===== src/rtl/brick_level_seq.sv =====
// Game-level sequencer: level progression, lives, game over and the LFSR random-board fill.
// Optional build macro BRICK_LVL_SKIP_EN adds a skipLevel input that wins the level from PLAY.
module brick_level_seq #(
  parameter int unsigned LIVES_INIT = 3,
  parameter int unsigned WIN_FRAMES = 60,
  parameter int unsigned SETTLE_CYC = 4,
  parameter int unsigned GEN_CELLS  = 255,
  parameter logic [7:0]  LFSR_SEED  = 8'hA5
) (
  input  logic       clk,
  input  logic       resetN,
  input  logic       startGame,
  input  logic       frameTick,
  input  logic       noBricks,
  input  logic       ballLost,
`ifdef BRICK_LVL_SKIP_EN
  input  logic       skipLevel,
`endif
  output logic [1:0] lvl,
  output logic       random,
  output logic [7:0] randomIndex,
  output logic [7:0] randomColor,
  output logic       playEnable,
  output logic [1:0] lives,
  output logic       levelDone,
  output logic       gameOver
);

  localparam logic [2:0] S_IDLE = 3'd0;
  localparam logic [2:0] S_PLAY = 3'd1;
  localparam logic [2:0] S_WIN  = 3'd2;
  localparam logic [2:0] S_GEN  = 3'd3;
  localparam logic [2:0] S_OVER = 3'd4;

  localparam int unsigned SW = (SETTLE_CYC < 2) ? 1 : $clog2(SETTLE_CYC + 1);
  localparam int unsigned FW = (WIN_FRAMES < 2) ? 1 : $clog2(WIN_FRAMES + 1);

  logic [2:0]    state;
  logic [7:0]    lfsr;
  logic [SW-1:0] settle_cnt;
  logic [FW-1:0] frame_cnt;
  logic [8:0]    cell_cnt;
  logic          any_brick;

  logic [7:0]    lfsr_next;
  logic [7:0]    cell_raw;
  logic [7:0]    cell_color;
  logic          last_cell;
  logic          settled;
  logic          win_req;

  function automatic logic [7:0] color_map(input logic [2:0] sel);
    logic [7:0] c;
    case (sel)
      3'd3:    c = 8'h6D;
      3'd4:    c = 8'h1C;
      3'd5:    c = 8'hFC;
      3'd6:    c = 8'hE0;
      3'd7:    c = 8'h1F;
      default: c = 8'hFF;
    endcase
    return c;
  endfunction

  always_comb begin
    lfsr_next  = {lfsr[6:0], lfsr[7] ^ lfsr[5] ^ lfsr[4] ^ lfsr[3]};
    cell_raw   = color_map(lfsr[2:0]);
    last_cell  = (cell_cnt == 9'(GEN_CELLS - 1));
    // An all-empty board would be won instantly, so the last cell becomes a brick if needed.
    cell_color = (last_cell && !any_brick && (cell_raw == 8'hFF)) ? 8'h6D : cell_raw;
    settled    = (settle_cnt == '0);
    win_req    = noBricks && settled;
`ifdef BRICK_LVL_SKIP_EN
    win_req    = win_req || skipLevel;
`endif
  end

  always_ff @(posedge clk or negedge resetN) begin
    if (!resetN) begin
      state       <= S_IDLE;
      lvl         <= '0;
      random      <= 1'b0;
      randomIndex <= '0;
      randomColor <= '1;
      playEnable  <= 1'b0;
      lives       <= '0;
      levelDone   <= 1'b0;
      gameOver    <= 1'b0;
      lfsr        <= LFSR_SEED;
      settle_cnt  <= '0;
      frame_cnt   <= '0;
      cell_cnt    <= '0;
      any_brick   <= 1'b0;
    end else begin
      levelDone <= 1'b0;
      case (state)
        S_IDLE, S_OVER: begin
          if (startGame) begin
            lvl        <= 2'd1;
            lives      <= 2'(LIVES_INIT);
            gameOver   <= 1'b0;
            state      <= S_PLAY;
            playEnable <= 1'b1;
            settle_cnt <= SW'(SETTLE_CYC);
          end
        end

        S_PLAY: begin
          if (!settled) settle_cnt <= settle_cnt - 1'b1;
          // A win in the same cycle as a ball loss takes priority; no life is lost.
          if (win_req) begin
            state      <= S_WIN;
            playEnable <= 1'b0;
            levelDone  <= 1'b1;
            frame_cnt  <= '0;
          end else if (ballLost) begin
            if (lives > 2'd1) begin
              lives <= lives - 2'd1;
            end else begin
              lives      <= '0;
              state      <= S_OVER;
              playEnable <= 1'b0;
              gameOver   <= 1'b1;
            end
          end
        end

        S_WIN: begin
          if (frame_cnt == FW'(WIN_FRAMES)) begin
            frame_cnt <= '0;
            if (lvl == 2'd1) begin
              lvl        <= 2'd2;
              state      <= S_PLAY;
              playEnable <= 1'b1;
              settle_cnt <= SW'(SETTLE_CYC);
            end else begin
              lvl       <= 2'd3;
              state     <= S_GEN;
              random    <= 1'b1;
              cell_cnt  <= '0;
              any_brick <= 1'b0;
            end
          end else if (frameTick) begin
            frame_cnt <= frame_cnt + 1'b1;
          end
        end

        S_GEN: begin
          randomIndex <= cell_cnt[7:0];
          randomColor <= cell_color;
          lfsr        <= lfsr_next;
          cell_cnt    <= cell_cnt + 1'b1;
          if (cell_color != 8'hFF) any_brick <= 1'b1;
          if (last_cell) begin
            random     <= 1'b0;
            state      <= S_PLAY;
            playEnable <= 1'b1;
            settle_cnt <= SW'(SETTLE_CYC);
          end
        end

        default: state <= S_IDLE;
      endcase
    end
  end

endmodule


===== config.mk =====
export PLATFORM = asap7
export DESIGN_NAME = brick_level_seq
export DESIGN_NICKNAME = d
export VERILOG_FILES = /design/src/rtl/brick_level_seq.sv
export SDC_FILE = /design/constraint.sdc
export NUM_CORES = 1
export LEC_CHECK = 0
export ABC_AREA = 1
export BUFFER_PORTS_ARGS = -buffer_cell BUFx2_ASAP7_75t_R
export CELL_PAD_IN_SITES_DETAIL_PLACEMENT = 0
export CELL_PAD_IN_SITES_GLOBAL_PLACEMENT = 1
export CORE_MARGIN = 2
export CORE_UTILIZATION = 40
export CORNER = BC
export CTS_CLUSTER_DIAMETER = 15
export DETAILED_ROUTE_END_ITERATION = 8
export PLACE_DENSITY = 0.78
export SYNTH_ARGS = -nofsm -noshare
export SYNTH_HDL_FRONTEND = slang
export SYNTH_SLANG_ARGS = --single-unit

===== constraint.sdc =====
# times in ps, capacitances in fF
create_clock -name clk -period 380 [get_ports clk]
set_input_delay 0 -clock clk [delete_from_list [all_inputs] [get_ports clk]]
set_output_delay 0 -clock clk [all_outputs]
set_load 1 [all_outputs]

==> results of run 1 <==
## layout by cell type, fill, tap and decap left out, types with 3 or more instances in the layout
cell	count
BUFx4	5
DFFASRHQNx1	52
INVx1	59
NAND2x1	34
NOR2x2	3
TIEHIx1	52
AO21x1	24
AO22x1	6
AOI21x1	15
NAND3x1	8
OAI21x1	23
BUFx2	37
XOR2x2	13
NOR3x1	4
AND2x2	8
OA21x2	6
AOI22x1	3
NAND2x2	5
NOR2x1	44
AND3x1	7
## cell families after synthesis
group | share of synthesized area
buffers and inverters | 0.0825
other | 0.000945
flip-flops | 0.426
XOR/XNOR | 0.0485
AO/OA/AOI/OAI | 0.187
AND/OR/NAND/NOR | 0.255
## area by class of cell
class                   count  area [sq um]  share of cell area
repair buffers             39          2.87              0.0536
tie cells                  52          2.27              0.0424
flip-flops and latches     52          19.7               0.368
clock buffers               6         0.744              0.0139
clock inverters             2         0.204             0.00381
multi-input cells         212          22.7               0.424
inverters                  62          2.80              0.0522
well taps                  78          2.27              0.0424
## per-stage QoR
| stage | setup WS, ps | area (sq um) | util |
|---|---|---|---|
| 3_5_place_dp | 146 | 52.1 | 0.462 |
| 5_1_grt | 135 | 53.6 | 0.476 |
| 4_1_cts | 144 | 53.6 | 0.476 |
| 3_3_place_gp | 149 | 52.1 | 0.462 |
| 2_1_floorplan | 184 | 48.5 | - |
| 6_report | 144 | 53.6 | 0.476 |
## critical path: stages, from the launching register on
cell	delay, ps
DFFASRHQNx1	62
NAND2x2	24
NOR2x1	50
INVx1	26
AOI21x1	12
NOR2x1	24
NAND3x1	12
NAND2x1	9
## repair_timing
action                                  4_1_cts  5_1_grt
endpoints found under the setup margin        0        0
resized for setup                             0        0
hold endpoints to repair                     56        0
hold buffers                                  8        0
## how the worst min path moves through the flow
stage               from      endpoint  slack (ps)
3_5_place_dp   frameTick  frame_cnt[0]          28
3_3_place_gp   frameTick  frame_cnt[0]          27
6_report       frameTick  frame_cnt[0]         0.9
4_1_cts         ballLost    playEnable        0.02
2_1_floorplan     resetN       lfsr[0]         -26
5_1_grt        frameTick  frame_cnt[0]         0.4
## routing by layer
metal | GRT usage | vias up | share of wire
M2 | 0.101 | 1641 | 0.42
M7 | 0 | - | 0
M5 | 0.00845 | 0 | 0.016
M3 | 0.0901 | 106 | 0.50
M1 | - | 1176 | -
M6 | 0 | 0 | 0
M4 | 0.0151 | 24 | 0.069
## report_power, final
| group | internal (W) | total (W) | switching, W |
|---|---|---|---|
| Sequential | 0.000271 | 0.000347 | 0.0000761 |
| Clock | 0.0000542 | 0.000128 | 0.0000736 |
| Combinational | 0.000245 | 0.000603 | 0.000358 |
## sequential cells by signal, indices dropped and copies added, names as in the netlist
signal / flops
levelDone: 1
settle_cnt: 3
state: 3
cell_cnt: 9
randomIndex: 8
playEnable: 1
lvl: 2
frame_cnt: 6
lfsr: 8
random: 1
lives: 2
any_brick: 1
randomColor: 6
gameOver: 1
==> impl_metrics.csv, run 1 <==
group,metric,value,unit
run_status,status,"finished clean",
clock_network,cts.sinks,52,
critical_path,rrSetupSlack,144,ps
yosys,netlist_top_cells_count,"INVx1 (59), DFFASRHQNx1 (52), NOR2x1 (44), NAND2x1 (34), AO21x1 (24)",
layout,fin_cells,503,
drt,dr_wl_m3,383,um
sta,whs,0.852,ps
grt,grt_pass1_wl,1290,um
critical_path,crit_start,"state[2]",
yosys,yosysTopAreaCell,"DFFASRHQNx1",
clock_network,cts_root_buffer,"BUFx4",
grt,grt_pass1_vias,2764,
critical_path,reg2reg_to,"settle_cnt[1]",
layout,fin_nets,430,
critical_path,crit_path_end,"settle_cnt[1]",
layout,diodes,0,
placed_design,portBuffers,29,
layout,synthToLayoutAreaGrowth,15.8,%
clock_network,cts_buffer_depth,2,
sta,max-slew-margin-rel,0.420,
yosys,ys_types,30,
yosys,synth_area_leaders,"DFFASRHQNx1 (43%), NOR2x1 (8.3%), NAND2x1 (6.4%), OAI21x1 (5.8%), INVx1 (5.6%)",
drt,drt_iter0_markers,38,
sta,setup_violations,0,
sta,rsz0062_at_grt,"false",
grt,grt_overflow_total,0,
floorplanning,initial_core_util,0.411,
yosys,synth-seq-area-share,0.426,
floorplanning,rows,39,
yosys,ys_ff_latch,52,
floorplanning,fp.dieH,14.8,um
sta,worstMarginPinSlew,186,ps
drt,antenna_left,0,
clock_network,path_clk_slew,23,ps
clock_network,cts_setup_buffers,0,
floorplanning,core,113,sq um
sta,fin_worst_skew,3.45,ps
yosys,synth_warnings,1,
critical_path,r2r_start,"state[2]",
yosys,synth_flop_cell,"DFFASRHQNx1",
clock_network,cts_tree,"built",
floorplanning,io_pins,30,
yosys,async_flop_share,1.00,
placed_design,dp.cells,487,
critical_path,cp-end-kind,"flop",
sta,post-route-min-period,236,ps
critical_path,crit_type,"reg2reg",
drt,first_pass_iters,2,
drt,wl_m2,322,um
sta,timing_hold_violations_final,0,
yosys,post-synth-top-count-cell,"INVx1",
drt,wl_m4,53,um
drt,route.detailed.drc,0,
grt,grt_usage,0.0441,
sta,finalMaxSlewViolations,0,
flow_run,max_cap_violations,0,
placed_design,gp_congestion,0.522,
clock_network,cts_buffers,5,
layout,drive_gt1_frac,0.205,
yosys,synthCells,340,
clock_network,clk_latency,45,ps
critical_path,arrival,268,ps
sta,min_period_over_period,0.621,
floorplanning,fp.dieW,14.8,um
placed_design,hpwl,575,um
drt,via_count,2947,
critical_path,worstPathMaxFanout,18,
min_path,hold_depth,6,
power,ir_drop,0.00575,V
drt,viasPerCell,5.86,
yosys,synth_area_per_cell,0.136,sq um
yosys,syn_area,46.3,sq um
min_path,hold_path.class,"in2reg",
critical_path,rr_worst_depth,7,
drt,wl_per_cell,1.53,um
sta,setup_tns,0,ps
critical_path,required,412,ps
power,power,0.00108,W
critical_path,start_kind,"flop",
sta,max_freq,4.24,GHz
grt,grt_max_degree,53,
drt,drt-total-wl,772,um
clock_network,cts_max_level,2,
yosys,synth.top_cell.area_share,0.426,
layout,n_fill_cell,590,
power,powerDensity,20100,nW/um^2
floorplanning,dieArea,218,sq um
power,power_leakage,25.1,nW
Note: power is estimated with default switching activity, not from simulation.
==> run 2, diff against run 1 <==
--- a/config.mk
+++ b/config.mk
@@ -14,7 +14,7 @@
 export CORNER = BC
 export CTS_CLUSTER_DIAMETER = 15
 export DETAILED_ROUTE_END_ITERATION = 8
-export PLACE_DENSITY = 0.78
+export PLACE_DENSITY = 0.81
 export SYNTH_ARGS = -nofsm -noshare
 export SYNTH_HDL_FRONTEND = slang
 export SYNTH_SLANG_ARGS = --single-unit
==> constraint.sdc (replaced) <==
# times in ps, capacitances in fF
create_clock -name clk -period 203 [get_ports clk]
set_input_delay 0 -clock clk [delete_from_list [all_inputs] [get_ports clk]]
set_output_delay 0 -clock clk [all_outputs]
set_load 1 [all_outputs]
==> impl_metrics.csv, run 2 (synthesized netlist as in run 1, its figures left out) <==
group,metric,value,unit
sta,min_period_over_period,0.942,
layout,final_cell_mix,"INVx1 (58), DFFASRHQNx1 (52), TIEHIx1 (52)",
drt,route.detailed.drc,0,
layout,drive_gt1_frac,0.245,
grt,grt_max_degree,37,
power,ir_drop,0.0105,V
grt,grt_pass1_wl,1340,um
sta,worstMarginPinSlew,91.5,ps
critical_path,crit_type,"reg2reg",
clock_network,cts.sinks,52,
sta,finalMaxSlewViolations,0,
sta,setup_violations,0,
sta,max-slew-margin-rel,0.714,
clock_network,cts_buffers,5,
run_status,status,"finished clean",
layout,fin_nets,449,
layout,diodes,0,
sta,post-route-min-period,191,ps
grt,grt_overflow_total,0,
placed_design,pre_cts_ws,5.97,ps
clock_network,path_clk_slew,26,ps
layout,n_fill_cell,592,
placed_design,gp_congestion,0.523,
drt,via_count,3014,
critical_path,required,236,ps
drt,drt-total-wl,800,um
drt,first_pass_iters,2,
layout,synthToLayoutAreaGrowth,19.3,%
critical_path,rrSetupSlack,12,ps
critical_path,crit_start,"state[0]",
power,powerDensity,37200,nW/um^2
clock_network,cts_buffer_depth,2,
layout,top_register,"cell_cnt",
layout,largest_reg_flops,9,
sta,final.setup.worst_slack,11.8,ps
critical_path,rr_worst_depth,6,
floorplanning,dieArea,218,sq um
floorplanning,io_pins,30,
placed_design,hpwl,601,um
clock_network,cts_max_level,2,
grt,grt_usage,0.0466,
floorplanning,rows,39,
critical_path,start_kind,"flop",
critical_path,arrival,224,ps
drt,viasPerCell,5.77,
critical_path,cp-end-kind,"flop",
placed_design,portBuffers,29,
drt,antenna_left,0,
sta,timing_hold_violations_final,0,
floorplanning,core,113,sq um
floorplanning,initial_core_util,0.411,
grt,grt_pass1_vias,2819,
clock_network,clk_latency,46,ps
sta,fin_worst_skew,3.70,ps
drt,drt_iter0_markers,60,
layout,final_common_cell,"INVx1",
flow_run,max_cap_violations,0,
sta,max_freq,5.23,GHz
critical_path,reg2reg_to,"randomColor[1]",
floorplanning,fp.dieH,14.8,um
min_path,hold_path.class,"in2async",
drt,wl_per_cell,1.53,um
sta,rsz0062_at_grt,"false",
floorplanning,fp.dieW,14.8,um
clock_network,cts_tree,"built",
sta,setup_tns,0,ps
critical_path,r2r_start,"state[0]",
layout,top_regs,"cell_cnt (9), lfsr (8), randomIndex (8)",
clock_network,cts_root_buffer,"BUFx4",
critical_path,worstPathMaxFanout,36,
power,power_leakage,26.9,nW
run 2: cell types whose count changed in the layout (fill, tap and decap cells not counted), sizes merged:
cell	before	now
BUF	45	64
run 2: where the power goes:
group / internal, W / switching (W)
logic: 0.000508 / 0.000704
clock network: 0.0000730 / 0.000134
registers: 0.000507 / 0.000127
total: 0.00109 / 0.000964
run 2: stage by stage:
stage                util  cell area (sq um)  instances  total power, W  hold slack, ps
global placement    0.474               53.3        501         0.00184            25.1
global route        0.490               55.2        522         0.00215           0.869
detailed placement  0.474               53.3        501         0.00185            25.7
CTS                 0.488               55.0        521         0.00206           0.660
floorplan               -               48.5        391         0.00165           -25.8
finish              0.490               55.2        522         0.00205           0.173
run 2: worst max-delay path by stage:
stage	depth (start not counted)	to	slack [ps]
3_3_place_gp	7	settle_cnt[2]	10
2_1_floorplan	7	frame_cnt[1]	7
5_1_grt	7	settle_cnt[0]	3
3_5_place_dp	7	settle_cnt[2]	6
6_report	6	randomColor[1]	12
4_1_cts	7	settle_cnt[2]	4
run 2: timing repair:
item | in CTS | in global routing
resized for setup | 0 | 4
endpoints found under the hold margin | 43 | 0
endpoints found under the setup margin | 0 | 10
setup buffers | 0 | 1
hold buffers | 12 | 0
run 2: final cells by class:
type                    instances  area [sq um]  share of cell area
clock buffers                   6         0.583              0.0106
clock inverters                 2         0.175             0.00317
inverters                      62          2.81              0.0510
multi-input cells             212          22.8               0.414
flip-flops and latches         52          19.7               0.357
well taps                      78          2.27              0.0412
tie cells                      52          2.27              0.0412
repair buffers                 58          4.53              0.0821
run 2: critical path, stage by stage (launching register included):
cell and delay (ps):
DFFASRHQNx1 64, BUFx3 23, NOR2x1 15, BUFx6f 24, AND2x4 22, AOI22x1 9, OAI21x1 8
run 2: layer usage:
metal,track usage,vias up,part of all wire,routed length (um)
M4,0.0158,17,0.068,54
M7,0,-,0,0
M5,0.00883,0,0.011,9
M2,0.106,1688,0.43,340
M6,0,0,0,0
M3,0.0951,95,0.49,395
M1,-,1214,-,-
==> run 3, diff against run 2 <==
--- a/config.mk
+++ b/config.mk
@@ -7,14 +7,12 @@
 export LEC_CHECK = 0
 export ABC_AREA = 1
 export BUFFER_PORTS_ARGS = -buffer_cell BUFx2_ASAP7_75t_R
-export CELL_PAD_IN_SITES_DETAIL_PLACEMENT = 0
-export CELL_PAD_IN_SITES_GLOBAL_PLACEMENT = 1
 export CORE_MARGIN = 2
 export CORE_UTILIZATION = 40
 export CORNER = BC
 export CTS_CLUSTER_DIAMETER = 15
 export DETAILED_ROUTE_END_ITERATION = 8
-export PLACE_DENSITY = 0.81
+export PLACE_DENSITY = 0.69
 export SYNTH_ARGS = -nofsm -noshare
 export SYNTH_HDL_FRONTEND = slang
 export SYNTH_SLANG_ARGS = --single-unit
==> impl_metrics.csv, run 3 (synthesized netlist as in run 1, its figures left out) <==
group,metric,value,unit
run_status,status,"finished, violations left",
run_status,violations,"negative hold slack",
sta,max-slew-margin-rel,0.726,
power,power_leakage,26.8,nW
layout,fin_nets,447,
clock_network,cts_buffers,5,
floorplanning,rows,39,
sta,timing_hold_violations_final,5,
floorplanning,io_pins,30,
drt,antenna_left,0,
clock_network,path_clk_slew,23,ps
floorplanning,dieArea,218,sq um
layout,final_common_cell,"INVx1",
placed_design,gp_congestion,0.522,
grt,grt_max_degree,37,
critical_path,worstPathMaxFanout,9,
layout,ff_latch_area,19.7,sq um
critical_path,crit_start,"state[1]",
critical_path,crit_type,"reg2reg",
flow_run,max_cap_violations,0,
drt,first_pass_iters,3,
clock_network,post_cts_resize_count,0,
clock_network,cts_tree,"built",
min_path,hold_path.class,"in2async",
drt,drt-total-wl,770,um
clock_network,cts_root_buffer,"BUFx4",
layout,synthToLayoutAreaGrowth,19.2,%
layout,final_cell_mix,"INVx1 (59), DFFASRHQNx1 (52), TIEHIx1 (52)",
critical_path,rrSetupSlack,12,ps
clock_network,cts.sinks,52,
sta,rsz0062_at_grt,"false",
grt,grt_pass1_vias,2921,
grt,grt_overflow_total,0,
layout,drive_gt1_frac,0.235,
sta,fin_worst_skew,3.59,ps
sta,setup_tns,0,ps
sta,min_period_over_period,0.940,
grt,grt_pass1_wl,1300,um
floorplanning,initial_core_util,0.411,
floorplanning,fp.dieW,14.8,um
grt,grt_usage,0.0448,
layout,multi_input_area,22.7,sq um
drt,drt_iter0_markers,62,
drt,wl_per_cell,1.48,um
layout,largest_reg_flops,9,
sta,whs,-0.367,ps
layout,top_register,"cell_cnt",
drt,route.detailed.drc,0,
critical_path,reg2reg_to,"playEnable",
sta,worstMarginPinSlew,87.7,ps
power,ir_drop,0.00970,V
critical_path,rr_worst_depth,8,
floorplanning,core,113,sq um
sta,max_freq,5.24,GHz
layout,n_fill_cell,622,
critical_path,start_kind,"flop",
clock_network,cts_max_level,2,
power,powerDensity,37600,nW/um^2
layout,top_regs,"cell_cnt (9), lfsr (8), randomIndex (8)",
drt,viasPerCell,5.69,
clock_network,clk_latency,45,ps
critical_path,r2r_start,"state[1]",
drt,via_count,2957,
sta,setup_violations,0,
sta,post-route-min-period,191,ps
sta,finalMaxSlewViolations,0,
critical_path,required,236,ps
placed_design,portBuffers,29,
layout,diodes,0,
clock_network,cts_buffer_depth,2,
floorplanning,fp.dieH,14.8,um
critical_path,cp-end-kind,"flop",
critical_path,arrival,224,ps
placed_design,hpwl,602,um
==> run 3: worst max-delay path by stage <==
stage / end / slack [ps]
after floorplan: frame_cnt[1] / 7
after CTS: settle_cnt[1] / 6
after global routing: playEnable / 4
after global placement: settle_cnt[2] / 10
final: playEnable / 12
after detailed placement: settle_cnt[1] / 8
==> run 3: per-stage QoR <==
step                      setup WS (ps)  power [W]  cell area [sq um]   util  std cells
after detailed placement           7.64    0.00185               53.2  0.473        500
after global placement             9.78    0.00183               53.2  0.473        500
after CTS                          5.88    0.00208               55.0  0.488        519
final                              12.2    0.00207               55.1  0.490        520
after floorplan                    7.39    0.00165               48.5      -        391
after global routing               3.69    0.00217               55.1  0.490        520
==> run 3: cell type report <==
| type | count | area share |
|---|---|---|
| Clock inverter | 2 | 0.00370 |
| Tap cell | 78 | 0.0412 |
| Clock buffer | 6 | 0.0135 |
| Sequential cell | 52 | 0.357 |
| Multi-Input combinational cell | 212 | 0.412 |
| Tie cell | 52 | 0.0412 |
| Inverter | 62 | 0.0508 |
| Timing Repair Buffer | 56 | 0.0804 |
==> run 3: worst max-delay path, cell delays in order (launching register included) <==
cell	delay, ps
DFFASRHQNx1	51
INVx3	11
NAND2x2	14
NOR2x2	23
INVx2	15
OAI21x1	15
NOR2x1	27
NAND2x1	11
NAND2x1	11
==> run 3: power breakdown <==
group	internal, W	total [W]	switching, W
Combinational	0.000507	0.00121	0.000701
Sequential	0.000507	0.000631	0.000123
Clock	0.000101	0.000236	0.000135
==> run 3: routing by layer <==
layer  vias to the layer above  routed length [um]  track usage
M7                           -                   0            0
M2                        1642                 318       0.0973
M6                           0                   0            0
M5                           0                   9      0.00770
M1                        1210                   -            -
M3                          88                 388       0.0947
M4                          17                  53       0.0169
==> run 3: repair_timing <==
| item | in CTS | in global routing |
|---|---|---|
| hold buffers | 11 | 0 |
| endpoints found under the setup margin | 0 | 3 |
| setup buffers | 0 | 1 |
| endpoints found under the hold margin | 38 | 0 |
